$ cat src/rtl/mem_stage_if.sv
// mem_stage_if: bundles the three handshakes of the memory-access stage.
//   ALU side      : in_valid/in_ready plus the instruction operands.
//   Data port     : mem_req/mem_gnt request channel, mem_rvalid/mem_rdata response.
//   Writeback side: wb_valid/wb_ready plus the result fields and misalign flag.
// Modport slave is the stage's view; modport master is the surrounding
// pipeline/memory view.
interface mem_stage_if #(
    parameter int BUS_DATA_WIDTH = 64
);
    // ALU-side handshake and operands
    logic                          in_valid;
    logic                          in_ready;
    logic [BUS_DATA_WIDTH-1:0]     alu_result;
    logic [BUS_DATA_WIDTH-1:0]     store_data;
    logic                          is_load;
    logic                          is_store;
    logic [2:0]                    mem_size;
    logic [4:0]                    rd;

    // Single-outstanding data port
    logic                          mem_req;
    logic [BUS_DATA_WIDTH-1:0]     mem_addr;
    logic                          mem_we;
    logic [BUS_DATA_WIDTH-1:0]     mem_wdata;
    logic [BUS_DATA_WIDTH/8-1:0]   mem_wstrb;
    logic                          mem_gnt;
    logic                          mem_rvalid;
    logic [BUS_DATA_WIDTH-1:0]     mem_rdata;

    // Writeback-side handshake and result
    logic                          wb_valid;
    logic                          wb_ready;
    logic [BUS_DATA_WIDTH-1:0]     wb_data;
    logic [4:0]                    wb_rd;
    logic                          wb_we;
    logic                          misalign;

    modport slave (
        input  in_valid, alu_result, store_data, is_load, is_store, mem_size, rd,
        output in_ready,
        output mem_req, mem_addr, mem_we, mem_wdata, mem_wstrb,
        input  mem_gnt, mem_rvalid, mem_rdata,
        output wb_valid, wb_data, wb_rd, wb_we, misalign,
        input  wb_ready
    );

    modport master (
        output in_valid, alu_result, store_data, is_load, is_store, mem_size, rd,
        input  in_ready,
        input  mem_req, mem_addr, mem_we, mem_wdata, mem_wstrb,
        output mem_gnt, mem_rvalid, mem_rdata,
        input  wb_valid, wb_data, wb_rd, wb_we, misalign,
        output wb_ready
    );
endinterface

$ cat src/rtl/mem_stage.sv
// mem_stage: memory-access pipeline stage between ALU and writeback.
// Non-memory results pass straight to writeback; loads and stores go out over
// a single-outstanding request/response data port. Load data is aligned and
// sign/zero-extended; every instruction yields exactly one registered
// writeback result.
// Ports:
//   clk     - single clock, rising edge
//   reset_n - asynchronous active-low reset
//   bus     - mem_stage_if.slave (ALU input, data port, writeback output)
module mem_stage #(
    parameter int BUS_DATA_WIDTH = 64
) (
    input  logic        clk,
    input  logic        reset_n,
    mem_stage_if.slave  bus
);
    localparam int DW = BUS_DATA_WIDTH;

    localparam logic [1:0] S_IDLE = 2'b00;
    localparam logic [1:0] S_REQ  = 2'b01;
    localparam logic [1:0] S_WAIT = 2'b10;
    localparam logic [1:0] S_OUT  = 2'b11;

    // Byte-enable pattern for an access of 2**sz bytes at lane 0.
    function automatic logic [7:0] size_mask(input logic [1:0] sz);
        logic [7:0] m;
        case (sz)
            2'b00:   m = 8'h01;
            2'b01:   m = 8'h03;
            2'b10:   m = 8'h0F;
            2'b11:   m = 8'hFF;
            default: m = 8'h00;
        endcase
        return m;
    endfunction

    // An access is misaligned when the byte offset is not a multiple of its size.
    function automatic logic is_misaligned(input logic [2:0] off, input logic [1:0] sz);
        logic r;
        case (sz)
            2'b00:   r = 1'b0;
            2'b01:   r = off[0];
            2'b10:   r = |off[1:0];
            2'b11:   r = |off;
            default: r = 1'b0;
        endcase
        return r;
    endfunction

    // Extend the low bytes of already-shifted load data according to funct3.
    function automatic logic [DW-1:0] load_extend(input logic [DW-1:0] sh, input logic [2:0] f3);
        logic [DW-1:0] r;
        case (f3)
            3'b000:  r = {{56{sh[7]}},  sh[7:0]};
            3'b001:  r = {{48{sh[15]}}, sh[15:0]};
            3'b010:  r = {{32{sh[31]}}, sh[31:0]};
            3'b100:  r = {56'd0, sh[7:0]};
            3'b101:  r = {48'd0, sh[15:0]};
            3'b110:  r = {32'd0, sh[31:0]};
            default: r = sh;
        endcase
        return r;
    endfunction

    logic [1:0]    state_q, state_d;
    logic [2:0]    offset_q, offset_d;
    logic [2:0]    size_q, size_d;
    logic          mem_req_q, mem_req_d;
    logic [DW-1:0] mem_addr_q, mem_addr_d;
    logic          mem_we_q, mem_we_d;
    logic [DW-1:0] mem_wdata_q, mem_wdata_d;
    logic [7:0]    mem_wstrb_q, mem_wstrb_d;
    logic          wb_valid_q, wb_valid_d;
    logic [DW-1:0] wb_data_q, wb_data_d;
    logic [4:0]    wb_rd_q, wb_rd_d;
    logic          wb_we_q, wb_we_d;
    logic          misalign_q, misalign_d;

    logic          in_ready_s;
    logic          accept_s;
    logic          is_mem_s;
    logic          misalign_s;

    // Input is taken in IDLE, or in OUT when writeback drains the current result this cycle.
    always_comb begin
        in_ready_s = (state_q == S_IDLE) | ((state_q == S_OUT) & bus.wb_ready);
        accept_s   = bus.in_valid & in_ready_s;
        // Load and store both set is an illegal encoding, handled as a pass-through.
        is_mem_s   = bus.is_load ^ bus.is_store;
        misalign_s = is_misaligned(bus.alu_result[2:0], bus.mem_size[1:0]);
    end

    // Next-state and next-output computation for the access FSM.
    always_comb begin
        state_d     = state_q;
        offset_d    = offset_q;
        size_d      = size_q;
        mem_req_d   = mem_req_q;
        mem_addr_d  = mem_addr_q;
        mem_we_d    = mem_we_q;
        mem_wdata_d = mem_wdata_q;
        mem_wstrb_d = mem_wstrb_q;
        wb_valid_d  = wb_valid_q;
        wb_data_d   = wb_data_q;
        wb_rd_d     = wb_rd_q;
        wb_we_d     = wb_we_q;
        misalign_d  = misalign_q;

        if (accept_s) begin
            // A new instruction replaces whatever was just handed to writeback.
            wb_rd_d  = bus.rd;
            offset_d = bus.alu_result[2:0];
            size_d   = bus.mem_size;
            if (!is_mem_s) begin
                state_d    = S_OUT;
                wb_valid_d = 1'b1;
                wb_data_d  = bus.alu_result;
                wb_we_d    = (bus.rd != 5'd0);
                misalign_d = 1'b0;
            end else if (misalign_s) begin
                state_d    = S_OUT;
                wb_valid_d = 1'b1;
                wb_data_d  = {DW{1'b0}};
                wb_we_d    = 1'b0;
                misalign_d = 1'b1;
            end else begin
                state_d    = S_REQ;
                wb_valid_d = 1'b0;
                wb_we_d    = 1'b0;
                misalign_d = 1'b0;
                mem_req_d  = 1'b1;
                mem_addr_d = {bus.alu_result[DW-1:3], 3'b000};
                mem_we_d   = bus.is_store;
                if (bus.is_store) begin
                    mem_wdata_d = bus.store_data << {bus.alu_result[2:0], 3'b000};
                    mem_wstrb_d = size_mask(bus.mem_size[1:0]) << bus.alu_result[2:0];
                end else begin
                    mem_wdata_d = {DW{1'b0}};
                    mem_wstrb_d = 8'h00;
                end
            end
        end else begin
            case (state_q)
                S_IDLE: begin
                    state_d = S_IDLE;
                end
                S_REQ: begin
                    if (bus.mem_gnt) begin
                        mem_req_d = 1'b0;
                        if (mem_we_q) begin
                            state_d    = S_OUT;
                            wb_valid_d = 1'b1;
                            wb_data_d  = {DW{1'b0}};
                            wb_we_d    = 1'b0;
                        end else begin
                            state_d = S_WAIT;
                        end
                    end else begin
                        mem_req_d = 1'b1;
                    end
                end
                S_WAIT: begin
                    if (bus.mem_rvalid) begin
                        state_d    = S_OUT;
                        wb_valid_d = 1'b1;
                        wb_data_d  = load_extend(bus.mem_rdata >> {offset_q, 3'b000}, size_q);
                        wb_we_d    = (wb_rd_q != 5'd0);
                    end else begin
                        state_d = S_WAIT;
                    end
                end
                S_OUT: begin
                    if (bus.wb_ready) begin
                        state_d    = S_IDLE;
                        wb_valid_d = 1'b0;
                    end else begin
                        state_d = S_OUT;
                    end
                end
                default: begin
                    state_d    = S_IDLE;
                    mem_req_d  = 1'b0;
                    wb_valid_d = 1'b0;
                end
            endcase
        end
    end

    // State and output registers.
    always_ff @(posedge clk or negedge reset_n) begin
        if (!reset_n) begin
            state_q     <= S_IDLE;
            offset_q    <= 3'd0;
            size_q      <= 3'd0;
            mem_req_q   <= 1'b0;
            mem_addr_q  <= {DW{1'b0}};
            mem_we_q    <= 1'b0;
            mem_wdata_q <= {DW{1'b0}};
            mem_wstrb_q <= 8'h00;
            wb_valid_q  <= 1'b0;
            wb_data_q   <= {DW{1'b0}};
            wb_rd_q     <= 5'd0;
            wb_we_q     <= 1'b0;
            misalign_q  <= 1'b0;
        end else begin
            state_q     <= state_d;
            offset_q    <= offset_d;
            size_q      <= size_d;
            mem_req_q   <= mem_req_d;
            mem_addr_q  <= mem_addr_d;
            mem_we_q    <= mem_we_d;
            mem_wdata_q <= mem_wdata_d;
            mem_wstrb_q <= mem_wstrb_d;
            wb_valid_q  <= wb_valid_d;
            wb_data_q   <= wb_data_d;
            wb_rd_q     <= wb_rd_d;
            wb_we_q     <= wb_we_d;
            misalign_q  <= misalign_d;
        end
    end

    assign bus.in_ready  = in_ready_s;
    assign bus.mem_req   = mem_req_q;
    assign bus.mem_addr  = mem_addr_q;
    assign bus.mem_we    = mem_we_q;
    assign bus.mem_wdata = mem_wdata_q;
    assign bus.mem_wstrb = mem_wstrb_q;
    assign bus.wb_valid  = wb_valid_q;
    assign bus.wb_data   = wb_data_q;
    assign bus.wb_rd     = wb_rd_q;
    assign bus.wb_we     = wb_we_q;
    assign bus.misalign  = misalign_q;
endmodule

$ cat src/flat_wrapper.sv
// flat-port wrapper written by rule: the top's interface ports become plain ports
module mem_stage_flat 
#(
    parameter int BUS_DATA_WIDTH = 64
)
  (clk, reset_n, bus_in_valid, bus_alu_result, bus_store_data, bus_is_load, bus_is_store, bus_mem_size, bus_rd, bus_in_ready, bus_mem_req, bus_mem_addr, bus_mem_we, bus_mem_wdata, bus_mem_wstrb, bus_mem_gnt, bus_mem_rvalid, bus_mem_rdata, bus_wb_valid, bus_wb_data, bus_wb_rd, bus_wb_we, bus_misalign, bus_wb_ready);
  mem_stage_if #(.BUS_DATA_WIDTH(BUS_DATA_WIDTH)) bus_i ();
  input  logic clk;
  input  logic reset_n;
  input wire logic [$bits(bus_i.in_valid)-1:0] bus_in_valid;
  input wire logic [$bits(bus_i.alu_result)-1:0] bus_alu_result;
  input wire logic [$bits(bus_i.store_data)-1:0] bus_store_data;
  input wire logic [$bits(bus_i.is_load)-1:0] bus_is_load;
  input wire logic [$bits(bus_i.is_store)-1:0] bus_is_store;
  input wire logic [$bits(bus_i.mem_size)-1:0] bus_mem_size;
  input wire logic [$bits(bus_i.rd)-1:0] bus_rd;
  output wire logic [$bits(bus_i.in_ready)-1:0] bus_in_ready;
  output wire logic [$bits(bus_i.mem_req)-1:0] bus_mem_req;
  output wire logic [$bits(bus_i.mem_addr)-1:0] bus_mem_addr;
  output wire logic [$bits(bus_i.mem_we)-1:0] bus_mem_we;
  output wire logic [$bits(bus_i.mem_wdata)-1:0] bus_mem_wdata;
  output wire logic [$bits(bus_i.mem_wstrb)-1:0] bus_mem_wstrb;
  input wire logic [$bits(bus_i.mem_gnt)-1:0] bus_mem_gnt;
  input wire logic [$bits(bus_i.mem_rvalid)-1:0] bus_mem_rvalid;
  input wire logic [$bits(bus_i.mem_rdata)-1:0] bus_mem_rdata;
  output wire logic [$bits(bus_i.wb_valid)-1:0] bus_wb_valid;
  output wire logic [$bits(bus_i.wb_data)-1:0] bus_wb_data;
  output wire logic [$bits(bus_i.wb_rd)-1:0] bus_wb_rd;
  output wire logic [$bits(bus_i.wb_we)-1:0] bus_wb_we;
  output wire logic [$bits(bus_i.misalign)-1:0] bus_misalign;
  input wire logic [$bits(bus_i.wb_ready)-1:0] bus_wb_ready;
  assign bus_i.in_valid = bus_in_valid;
  assign bus_i.alu_result = bus_alu_result;
  assign bus_i.store_data = bus_store_data;
  assign bus_i.is_load = bus_is_load;
  assign bus_i.is_store = bus_is_store;
  assign bus_i.mem_size = bus_mem_size;
  assign bus_i.rd = bus_rd;
  assign bus_in_ready = bus_i.in_ready;
  assign bus_mem_req = bus_i.mem_req;
  assign bus_mem_addr = bus_i.mem_addr;
  assign bus_mem_we = bus_i.mem_we;
  assign bus_mem_wdata = bus_i.mem_wdata;
  assign bus_mem_wstrb = bus_i.mem_wstrb;
  assign bus_i.mem_gnt = bus_mem_gnt;
  assign bus_i.mem_rvalid = bus_mem_rvalid;
  assign bus_i.mem_rdata = bus_mem_rdata;
  assign bus_wb_valid = bus_i.wb_valid;
  assign bus_wb_data = bus_i.wb_data;
  assign bus_wb_rd = bus_i.wb_rd;
  assign bus_wb_we = bus_i.wb_we;
  assign bus_misalign = bus_i.misalign;
  assign bus_i.wb_ready = bus_wb_ready;
  mem_stage #(.BUS_DATA_WIDTH(BUS_DATA_WIDTH)) u_core (.clk(clk), .reset_n(reset_n), .bus(bus_i));
endmodule
$ cat config.mk
export PLATFORM = ihp-sg13g2
export DESIGN_NAME = mem_stage_flat
export DESIGN_NICKNAME = d
export VERILOG_FILES = /design/src/rtl/mem_stage_if.sv /design/src/rtl/mem_stage.sv /design/src/flat_wrapper.sv
export SDC_FILE = /design/constraint.sdc
export NUM_CORES = 1
export LEC_CHECK = 0
export ABC_AREA = 1
export BUFFER_PORTS_ARGS = -buffer_cell sg13g2_buf_2
export CAP_MARGIN = 15
export CORE_UTILIZATION = 45
export DETAILED_ROUTE_END_ITERATION = 12
export PLACE_DENSITY = 0.82
export SLEW_MARGIN = 20
export SYNTH_ARGS = -nofsm -noshare
export SYNTH_HDL_FRONTEND = slang
export SYNTH_SLANG_ARGS = --single-unit
$ cat constraint.sdc
create_clock -name clk -period 1.2 [get_ports clk]
set_input_delay 0 -clock clk [delete_from_list [all_inputs] [get_ports clk]]
set_output_delay 0 -clock clk [all_outputs]
set_load 0.03 [all_outputs]
## Word-level counts from Yosys, hierarchy flattened

Index checks and enable logic that the tools add are counted.

| storage, ports and cells | value |
|---|---|
| register bits after elaboration | 215 |
| bits in latches | 0 |
| memory bits (writable) | 0 |
| bits in read-only memories | 0 |
| input bits | 208 |
| output and inout port bits | 211 |
| memories kept | 0 |

| cells by class | value |
|---|---|
| add/sub/neg operators | 0 |
| multiply operators | 0 |
| div/mod/pow operators | 0 |
| magnitude comparators | 0 |
| eq/ne operators | 18 |
| shifts and indexed selects | 3 |
| mux-type cells | 44 |
| bitwise gates (word level) | 5 |
| reductions and logical operators | 15 |

Operator list:

| operator | number |
|---|---|
| $mux W64 | 7 |
| $pmux W64 S6 | 1 |
| $pmux W64 S2 | 1 |
| $shl A64 B6 Y64 | 1 |
| $shr A64 B6 Y64 | 1 |
| $mux W8 | 5 |
| $pmux W8 S4 | 1 |
| $mux W1 | 20 |
| $mux W2 | 5 |
| $reduce_and A5 Y1 | 2 |
| $reduce_bool A5 Y1 | 2 |
| $eq A3 B3 Y1 const B | 3 |
| $ne A3 B2 Y1 const B | 3 |
| $eq A2 B2 Y1 const B | 4 |
| $pmux W2 S4 | 1 |
| $shl A8 B3 Y8 | 1 |
| $reduce_and A3 Y1 | 2 |
| $eq A2 B1 Y1 const B | 2 |
| $logic_not A2 Y1 | 2 |
| $ne A2 B2 Y1 const B | 2 |
| $pmux W1 S4 | 1 |
| $reduce_and A4 Y1 | 1 |
| $reduce_bool A4 Y1 | 1 |
| $eq A3 B1 Y1 const B | 1 |
| 14 further kinds | 15 |

## Longest topological paths before layout

Gate-level depths: netlist of the first run.

| depth | value |
|---|---|
| depth in word-level cells | 8 |
| gate-level depth with buffers | 17 |

## Worst setup path before layout of the first run

No wires, ideal clock.

| timing | value |
|---|---|
| kind | reg-to-reg |
| start | register u_core.state_q[1] |
| end | register u_core.wb_data_q[12], in the netlist u_core.bus.wb_data[12] |
| library setup time | 0.121 ns |
| arrival | 1.235 ns |
| setup slack | -0.157 ns |
| cell stages (with the launch flop) | 17 |
| period minus slack after synthesis | 1.357 ns |
| cell sequence | dfrbpq_1 -> inv_2 -> nor2_2 -> buf_8 -> nor2_2 -> nand2_2 -> inv_2 -> nand2_2 -> buf_4 -> a21oi_2 -> nand2_2 -> buf_8 -> inv_8 -> buf_16 -> buf_16 -> nor2_2 -> a21oi_2 |

| between the ends | value |
|---|---|
| word-level cells in the longest chain between the ends | 6 |
| elaborated cells on any way between the ends | 15 |

Ends and longest elaborated chain:

| what | line | source |
|---|---|---|
| start: declaration | mem_stage.sv:65 | `logic [1:0] state_q, state_d;` |
| start signal: assignment | mem_stage.sv:206 | `state_q <= state_d;` |
| $eq A2 B2 Y1 | mem_stage.sv:86 | `in_ready_s = (state_q == S_IDLE) \| ((state_q == S_OUT) & bus.wb_ready);` |
| $and A1 B1 Y1 | mem_stage.sv:86 |  |
| $or A1 B1 Y1 (*) | mem_stage.sv:86 |  |
| net bus_in_ready | flat_wrapper.sv:17 | `output wire logic [$bits(bus_i.in_ready)-1:0] bus_in_ready;` |
| $and A1 B1 Y1 (*) | mem_stage.sv:87 | `accept_s = bus.in_valid & in_ready_s;` |
| $ne A3 B3 Y1 (no source line) (tied with other cells) | - |  |
| $reduce_and A5 Y1 (no source line) | - |  |
| end signal: assignment | mem_stage.sv:201 | `wb_data_q <= {DW{1'b0}};` |
| end signal: assignment | mem_stage.sv:215 | `wb_data_q <= wb_data_d;` |
| end: declaration | mem_stage.sv:74 | `logic [DW-1:0] wb_data_q, wb_data_d;` |

Mark *: on every way through the listed nets, which the timed path passes. The rest lies on a longest branch.
A chain may end at the register's enable or synchronous reset.

## Final worst setup path of the first run

| timing | value |
|---|---|
| start | register u_core.state_q[1] |
| end | register u_core.wb_data_q[41], in the netlist u_core.bus.wb_data[41] |

| between the ends | value |
|---|---|
| word-level cells in the longest chain between the ends | 6 |
| elaborated cells on any way between the ends | 15 |

Ends and longest elaborated chain:

| what | line |
|---|---|
| $eq A2 B2 Y1 | mem_stage.sv:86 |
| $and A1 B1 Y1 | mem_stage.sv:86 |
| $or A1 B1 Y1 | mem_stage.sv:86 |
| $and A1 B1 Y1 | mem_stage.sv:87 |
| $ne A3 B3 Y1 (no source line) (tied with other cells) | - |
| $reduce_and A5 Y1 (no source line) | - |

Parallel ways exist; a longest one is shown, timed or not.

==> results of run 1 <==
per-layer routing:
metal	up-vias	GRT usage	share of wire
Metal5	-	0.000494	0.0013
Metal1	7270	-	-
Metal2	7672	0.377	0.48
Metal4	19	0.0252	0.12
Metal3	1258	0.210	0.40
worst register-to-register path, stage delays in order, from the launching register on:
cell	delay (ps)
dfrbpq_2	200
inv_2	50
nor2_2	40
nor2_2	70
nand2_2	70
inv_4	40
nand2_2	70
buf_2	100
a21oi_2	80
nand2_2	120
buf_16	120
buf_1	90
buf_8	90
buf_8	80
a21oi_2	60
a21oi_2	60
synth_stat cells (41+ instances only):
master,count,share of area
buf_1,56,0.017
dfrbpq_1,215,0.44
buf_2,41,0.016
nand2_1,249,0.076
o21ai_1,208,0.079
a21oi_1,195,0.074
nand3_1,83,0.032
a21oi_2,41,0.025
inv_1,83,0.019
nor2_2,43,0.020
mux2_1,88,0.067
nor2_1,69,0.021
nand2b_1,41,0.016
cell families (layout without fill, tap and decap cells):
group                  count (synthesis)  count (layout)  share of synthesized area
AND/OR/NAND/NOR                      560             560                      0.197
XOR/XNOR                               1               1                   0.000608
flip-flops                           215             215                      0.441
AO/OA/AOI/OAI                        493             493                      0.203
multiplexers                          88              88                     0.0669
other                                  1               3                   0.000304
buffers and inverters                231            1064                     0.0917
sequential cells by signal (all words and copies together) (netlist names):
| signal | cells |
|---|---|
| u_core.bus.wb_data | 64 |
| u_core.offset_q | 3 |
| u_core.size_q | 3 |
| u_core.bus.wb_rd | 5 |
| u_core.bus.mem_we | 1 |
| u_core.bus.mem_wstrb | 8 |
| u_core.state_q | 2 |
| u_core.bus.misalign | 1 |
| u_core.bus.mem_req | 1 |
| u_core.bus.mem_addr | 61 |
| u_core.bus.wb_we | 1 |
| u_core.bus.wb_valid | 1 |
| u_core.bus.mem_wdata | 64 |
what timing repair did:
item                                   4_1_cts  5_1_grt
resized for setup                          163      161
setup endpoints to repair                  200      203
setup buffers                               19       28
endpoints found under the hold margin      143        0
hold buffers                                82        0
pin swaps                                   35       40
worst max path at each step:
stage	startpoint	depth (start not counted)	endpoint	slack, ps
after floorplan	u_core.state_q[1]	16	u_core.bus.wb_data[12]	-120
after global placement	u_core.offset_q[0]	11	u_core.bus.wb_data[44]	-160
after detailed placement	u_core.state_q[0]	12	u_core.bus.mem_wdata[10]	-240
after CTS	u_core.state_q[0]	14	u_core.bus.wb_data[8]	-190
after global routing	u_core.state_q[1]	15	u_core.bus.wb_data[41]	-360
final	u_core.state_q[1]	15	u_core.bus.wb_data[41]	-260
stage by stage:
stage               utilization  setup WS [ps]  area, um2
finish                    0.693           -256      36100
global route              0.693           -362      36100
CTS                       0.659           -187      34400
detailed placement        0.576           -243      30000
global placement          0.576           -157      30000
floorplan                     -           -122      24000
power by group:
group | total [mW] | switching (mW) | internal [mW]
Clock | 5.88 | 2.20 | 3.68
Sequential | 16.2 | 1.61 | 14.6
Combinational | 24.7 | 13.4 | 11.3
area by class of cell:
cell class / instances / area (um2)
fill: 2190 / 16000
timing repair buffer: 939 / 11900
multi-input combinational: 1142 / 11700
sequential: 215 / 10500
clock buffer: 33 / 1390
inverter: 91 / 562
tie: 3 / 21.8
clock inverter: 1 / 5.44
==> metrics.yaml, run 1 <==
max_stage_delay_ps: 200
num_io_pins: 419
avgViaCountPerCell: 6.69
critPathRequiredTime_ps: 1390
track_usage: 0.149
syn-mean-instance-area_um2: 15.0
drtIter0Drc: 1617
crit-reg2reg-launch: "u_core.state_q[1]"
crit_path_end_kind: "register"
min_from: "bus_mem_size[0]"
cp_max_fo: 8
wl_per_cell_um: 35.8
finalCriticalPeriod_ps: 1460
critPathTopFamily: "buffers and inverters"
rrSetupSlack_ps: -260
syn_inst: 1589
hpwl_mm: 62.5
layout_common_cells: "buf_2, nand2_1, buf_1"
tns_ps: -34270
cp.arrival_ps: 1650
grt_max_degree: 9
post-route-period-util: 1.21
timing.slew.headroom: 0.884
globalplace.congestion: 0.631
synth_area_um2: 23900
routed-via-count: 16219
drv_fanout: 0
min_path_cells: 4
cts_buffer_depth: 3
min_delay_worst_endpoint: "u_core.size_q[0]"
max-vdd-ir-drop_uv: 31500
portBuffers: 415
setup_viol_count_final: 201
grt_pass1_vias: 15170
start_util: 0.458
max_freq_mhz: 687
crit_buf_inv: 7
area_growth_pct: 51.4
wl_metal4_mm: 10.1
criticalPathCategory: "reg2reg"
ff2ff_path_depth: 15
clkTransAtPathRegs_ps: 30
finClkSkew_ps: 14.6
cts_tree: "done"
wl_metal3_mm: 34.6
die-width_um: 265
yosysSeqAreaShare: 0.441
worstPathCellList: "inv_2 -> nor2_2 -> nor2_2 -> nand2_2 -> inv_4 -> nand2_2 -> buf_2 -> a21oi_2 -> nand2_2 -> buf_16 -> buf_1 -> buf_8 -> buf_8 -> a21oi_2 -> a21oi_2"
num_antenna_cells: 0
final_common_cell: "buf_2"
drt_wl_total_mm: 86.7
htreeDepth: 2
ys.flop_type: "dfrbpq_1"
placement_rows: 60
clk_latency_ps: 310
worst_slack_ps: -256
yosys_register_bits: 215
drcViolationCount: 0
holdCritPathClass: "in2reg"
worstSetupStartpointType: "register"
yosysWarnings: 1
nWellTaps: 0
maxCapViolCount: 0
dp_cells: 2266
antenna_found_initial: 0
dr.pass1.iters: 6
power.total_mw: 46.7
coreArea_um2: 52100
finalNonFillerCells: 2424
fp.dieH_um: 265
rsz0062_at_grt: "true"
grt_pass1_wl_mm: 119
grt_overflow: 0
slowest_stage: "dfrbpq_2"
drv_slew: 0
final_hold_viol_count: 0
power.density_nw_per_um2: 1290
ant_nets: 0
wl_metal2_mm: 42.0
clock-sinks: 215
reg2reg_to: "u_core.bus.wb_data[41]"
violations: "setup timing"
drive_above_1_share: 0.360
root_buffer: "buf_8"
cts_made_buffers: 32
die_area_um2: 70400
power_leakage_nw: 1410
synth_cell_types: 33
status: "finished, violations left"
worst_slew_pin_slew_ps: 291
fin_nets: 2632
whs_ps: 28.7
No activity file was read; power rests on OpenSTA's default activity.
==> run 2, diff against run 1 <==
--- a/config.mk
+++ b/config.mk
@@ -8,6 +8,7 @@
 export ABC_AREA = 1
 export BUFFER_PORTS_ARGS = -buffer_cell sg13g2_buf_2
 export CAP_MARGIN = 15
+export CORE_ASPECT_RATIO = 1.4
 export CORE_UTILIZATION = 45
 export DETAILED_ROUTE_END_ITERATION = 12
 export PLACE_DENSITY = 0.82
==> run 2 against run 1 <==
  * Highest routed layer unchanged
  * Maximum frequency down 11%
  * Clock power up 1%
  * First-iteration DRC count up 70%
  * Via count up 12%
  * Sequential cell count unchanged
  * Largest cell class unchanged
  * The run still ends with setup timing unresolved
==> metrics.yaml, run 2 (synthesis gave the netlist of run 1 again) <==
status: "finished, violations left"
violations: "setup timing"
fin_nets: 2679
holdCritPathClass: "in2reg"
ant_nets: 0
ff2ff_path_depth: 13
drtIter0Drc: 2752
power.total_mw: 49.0
clock-sinks: 215
placement_rows: 71
crit_start: "u_core.offset_q[0]"
die_area_um2: 70600
power.density_nw_per_um2: 1330
root_buffer: "buf_8"
grt_pass1_vias: 15719
globalplace.congestion: 0.617
crit_path_end: "u_core.bus.wb_data[10]"
crit_path_end_kind: "register"
p_seq_frac: 0.333
cts_made_buffers: 32
rsz0062_at_grt: "true"
drive_above_1_share: 0.380
rrSetupSlack_ps: -440
clk_latency_ps: 320
dp_slack_ps: -486
clkTransAtPathRegs_ps: 30
drv_fanout: 0
timing.slew.headroom: 0.874
criticalPathCategory: "reg2reg"
avgViaCountPerCell: 7.34
critPathRequiredTime_ps: 1370
finalCriticalPeriod_ps: 1640
fp.dieH_um: 307
post-route-period-util: 1.37
layout_common_cells: "buf_2, buf_1, dfrbpq_1"
pwr-share-comb: 0.545
cp_max_fo: 8
internal_power_mw: 29.6
num_io_pins: 419
portBuffers: 415
area_growth_pct: 54.8
finalNonFillerCells: 2471
min_path_cells: 4
finClkSkew_ps: 17.6
hpwl_mm: 64.9
maxCapViolCount: 0
cp.arrival_ps: 1810
max-vdd-ir-drop_uv: 30200
drcViolationCount: 0
antenna_found_initial: 0
drv_slew: 0
final_hold_viol_count: 0
max_freq_mhz: 609
routed-via-count: 18149
htreeDepth: 2
reg2reg_to: "u_core.bus.wb_data[10]"
cts_buffer_depth: 3
power_frac_clock: 0.122
grt_overflow: 0
dp_cells: 2283
switchingPower_mw: 19.4
num_antenna_cells: 0
p_sw_frac: 0.396
wl_per_cell_um: 42.1
drt_wl_total_mm: 104
worst_slack_ps: -441
worstSetupStartpointType: "register"
dr.pass1.iters: 9
worst_slew_pin_slew_ps: 316
start_util: 0.459
die-width_um: 230
final_common_cell: "buf_2"
grt_pass1_wl_mm: 129
cts_tree: "done"
crit-reg2reg-launch: "u_core.offset_q[0]"
power_leakage_nw: 1410
track_usage: 0.163
nWellTaps: 0
setup_viol_count_final: 201
grt_max_degree: 9
coreArea_um2: 52000
==> run 2: power by group through the flow <==
| stage | clock, mW | sequential, mW | combinational (mW) |
|---|---|---|---|
| floorplan | 0 | 18.5 | 9.15 |
| global placement | 0 | 15.8 | 18.9 |
| detailed placement | 0 | 15.9 | 19.3 |
| CTS | 5.78 | 15.9 | 21.6 |
| global route | 6.16 | 16.5 | 27.5 |
| finish | 5.96 | 16.3 | 26.7 |
==> run 2: area by class of cell <==
class,instances,area (um2)
multi-input cells,1142,11900
clock buffers,33,1390
inverters,91,584
flip-flops and latches,215,10500
fillers,1894,15100
tie cells,3,21.8
repair buffers,986,12500
clock inverters,1,5.44
==> run 2: timing repair <==
action	CTS	global route
hold buffers	80	1
gates cloned	0	0
pin swaps	44	97
hold endpoints to repair	143	2
endpoints found under the setup margin	201	205
setup buffers	36	55
resized for setup	223	216
==> run 2: per-stage QoR <==
stage               instance area [um2]  hold WS [ps]  TNS (ps)   util
floorplan                         24000          97.0    -12980      -
global placement                  30200           188    -30980  0.580
detailed placement                30200           190    -39930  0.580
CTS                               35000          -110    -19650  0.673
global route                      37000          31.6    -46440  0.710
finish                            37000          26.9    -39080  0.710
==> run 2: critical path: stages (launching register included) <==
cell and delay (ps):
dfrbpq_2 220, buf_8 100, buf_16 80, buf_16 80, buf_16 70, buf_1 80
o21ai_1 160, buf_1 170, a21oi_2 110, nand2_2 60, nand3_1 100, nand2_1 80
nand2_2 70, a22oi_1 120
==> run 2: how the worst min path moves through the flow <==
stage / startpoint / to
6_report: bus_in_valid / u_core.bus.wb_valid
5_1_grt: bus_in_valid / u_core.bus.wb_valid
4_1_cts: bus_alu_result[12] / u_core.bus.mem_addr[12]
3_5_place_dp: bus_rd[1] / u_core.bus.wb_rd[1]
3_3_place_gp: bus_rd[1] / u_core.bus.wb_rd[1]
2_1_floorplan: reset_n / u_core.bus.mem_addr[10]
==> run 2: routing by layer <==
| layer | wire length (um) | GRT usage | vias up |
|---|---|---|---|
| Metal4 | 21800 | 0.0554 | 199 |
| Metal3 | 37500 | 0.210 | 2186 |
| Metal2 | 43900 | 0.410 | 8399 |
| Metal1 | - | - | 7365 |
| Metal5 | 821 | 0.000399 | - |
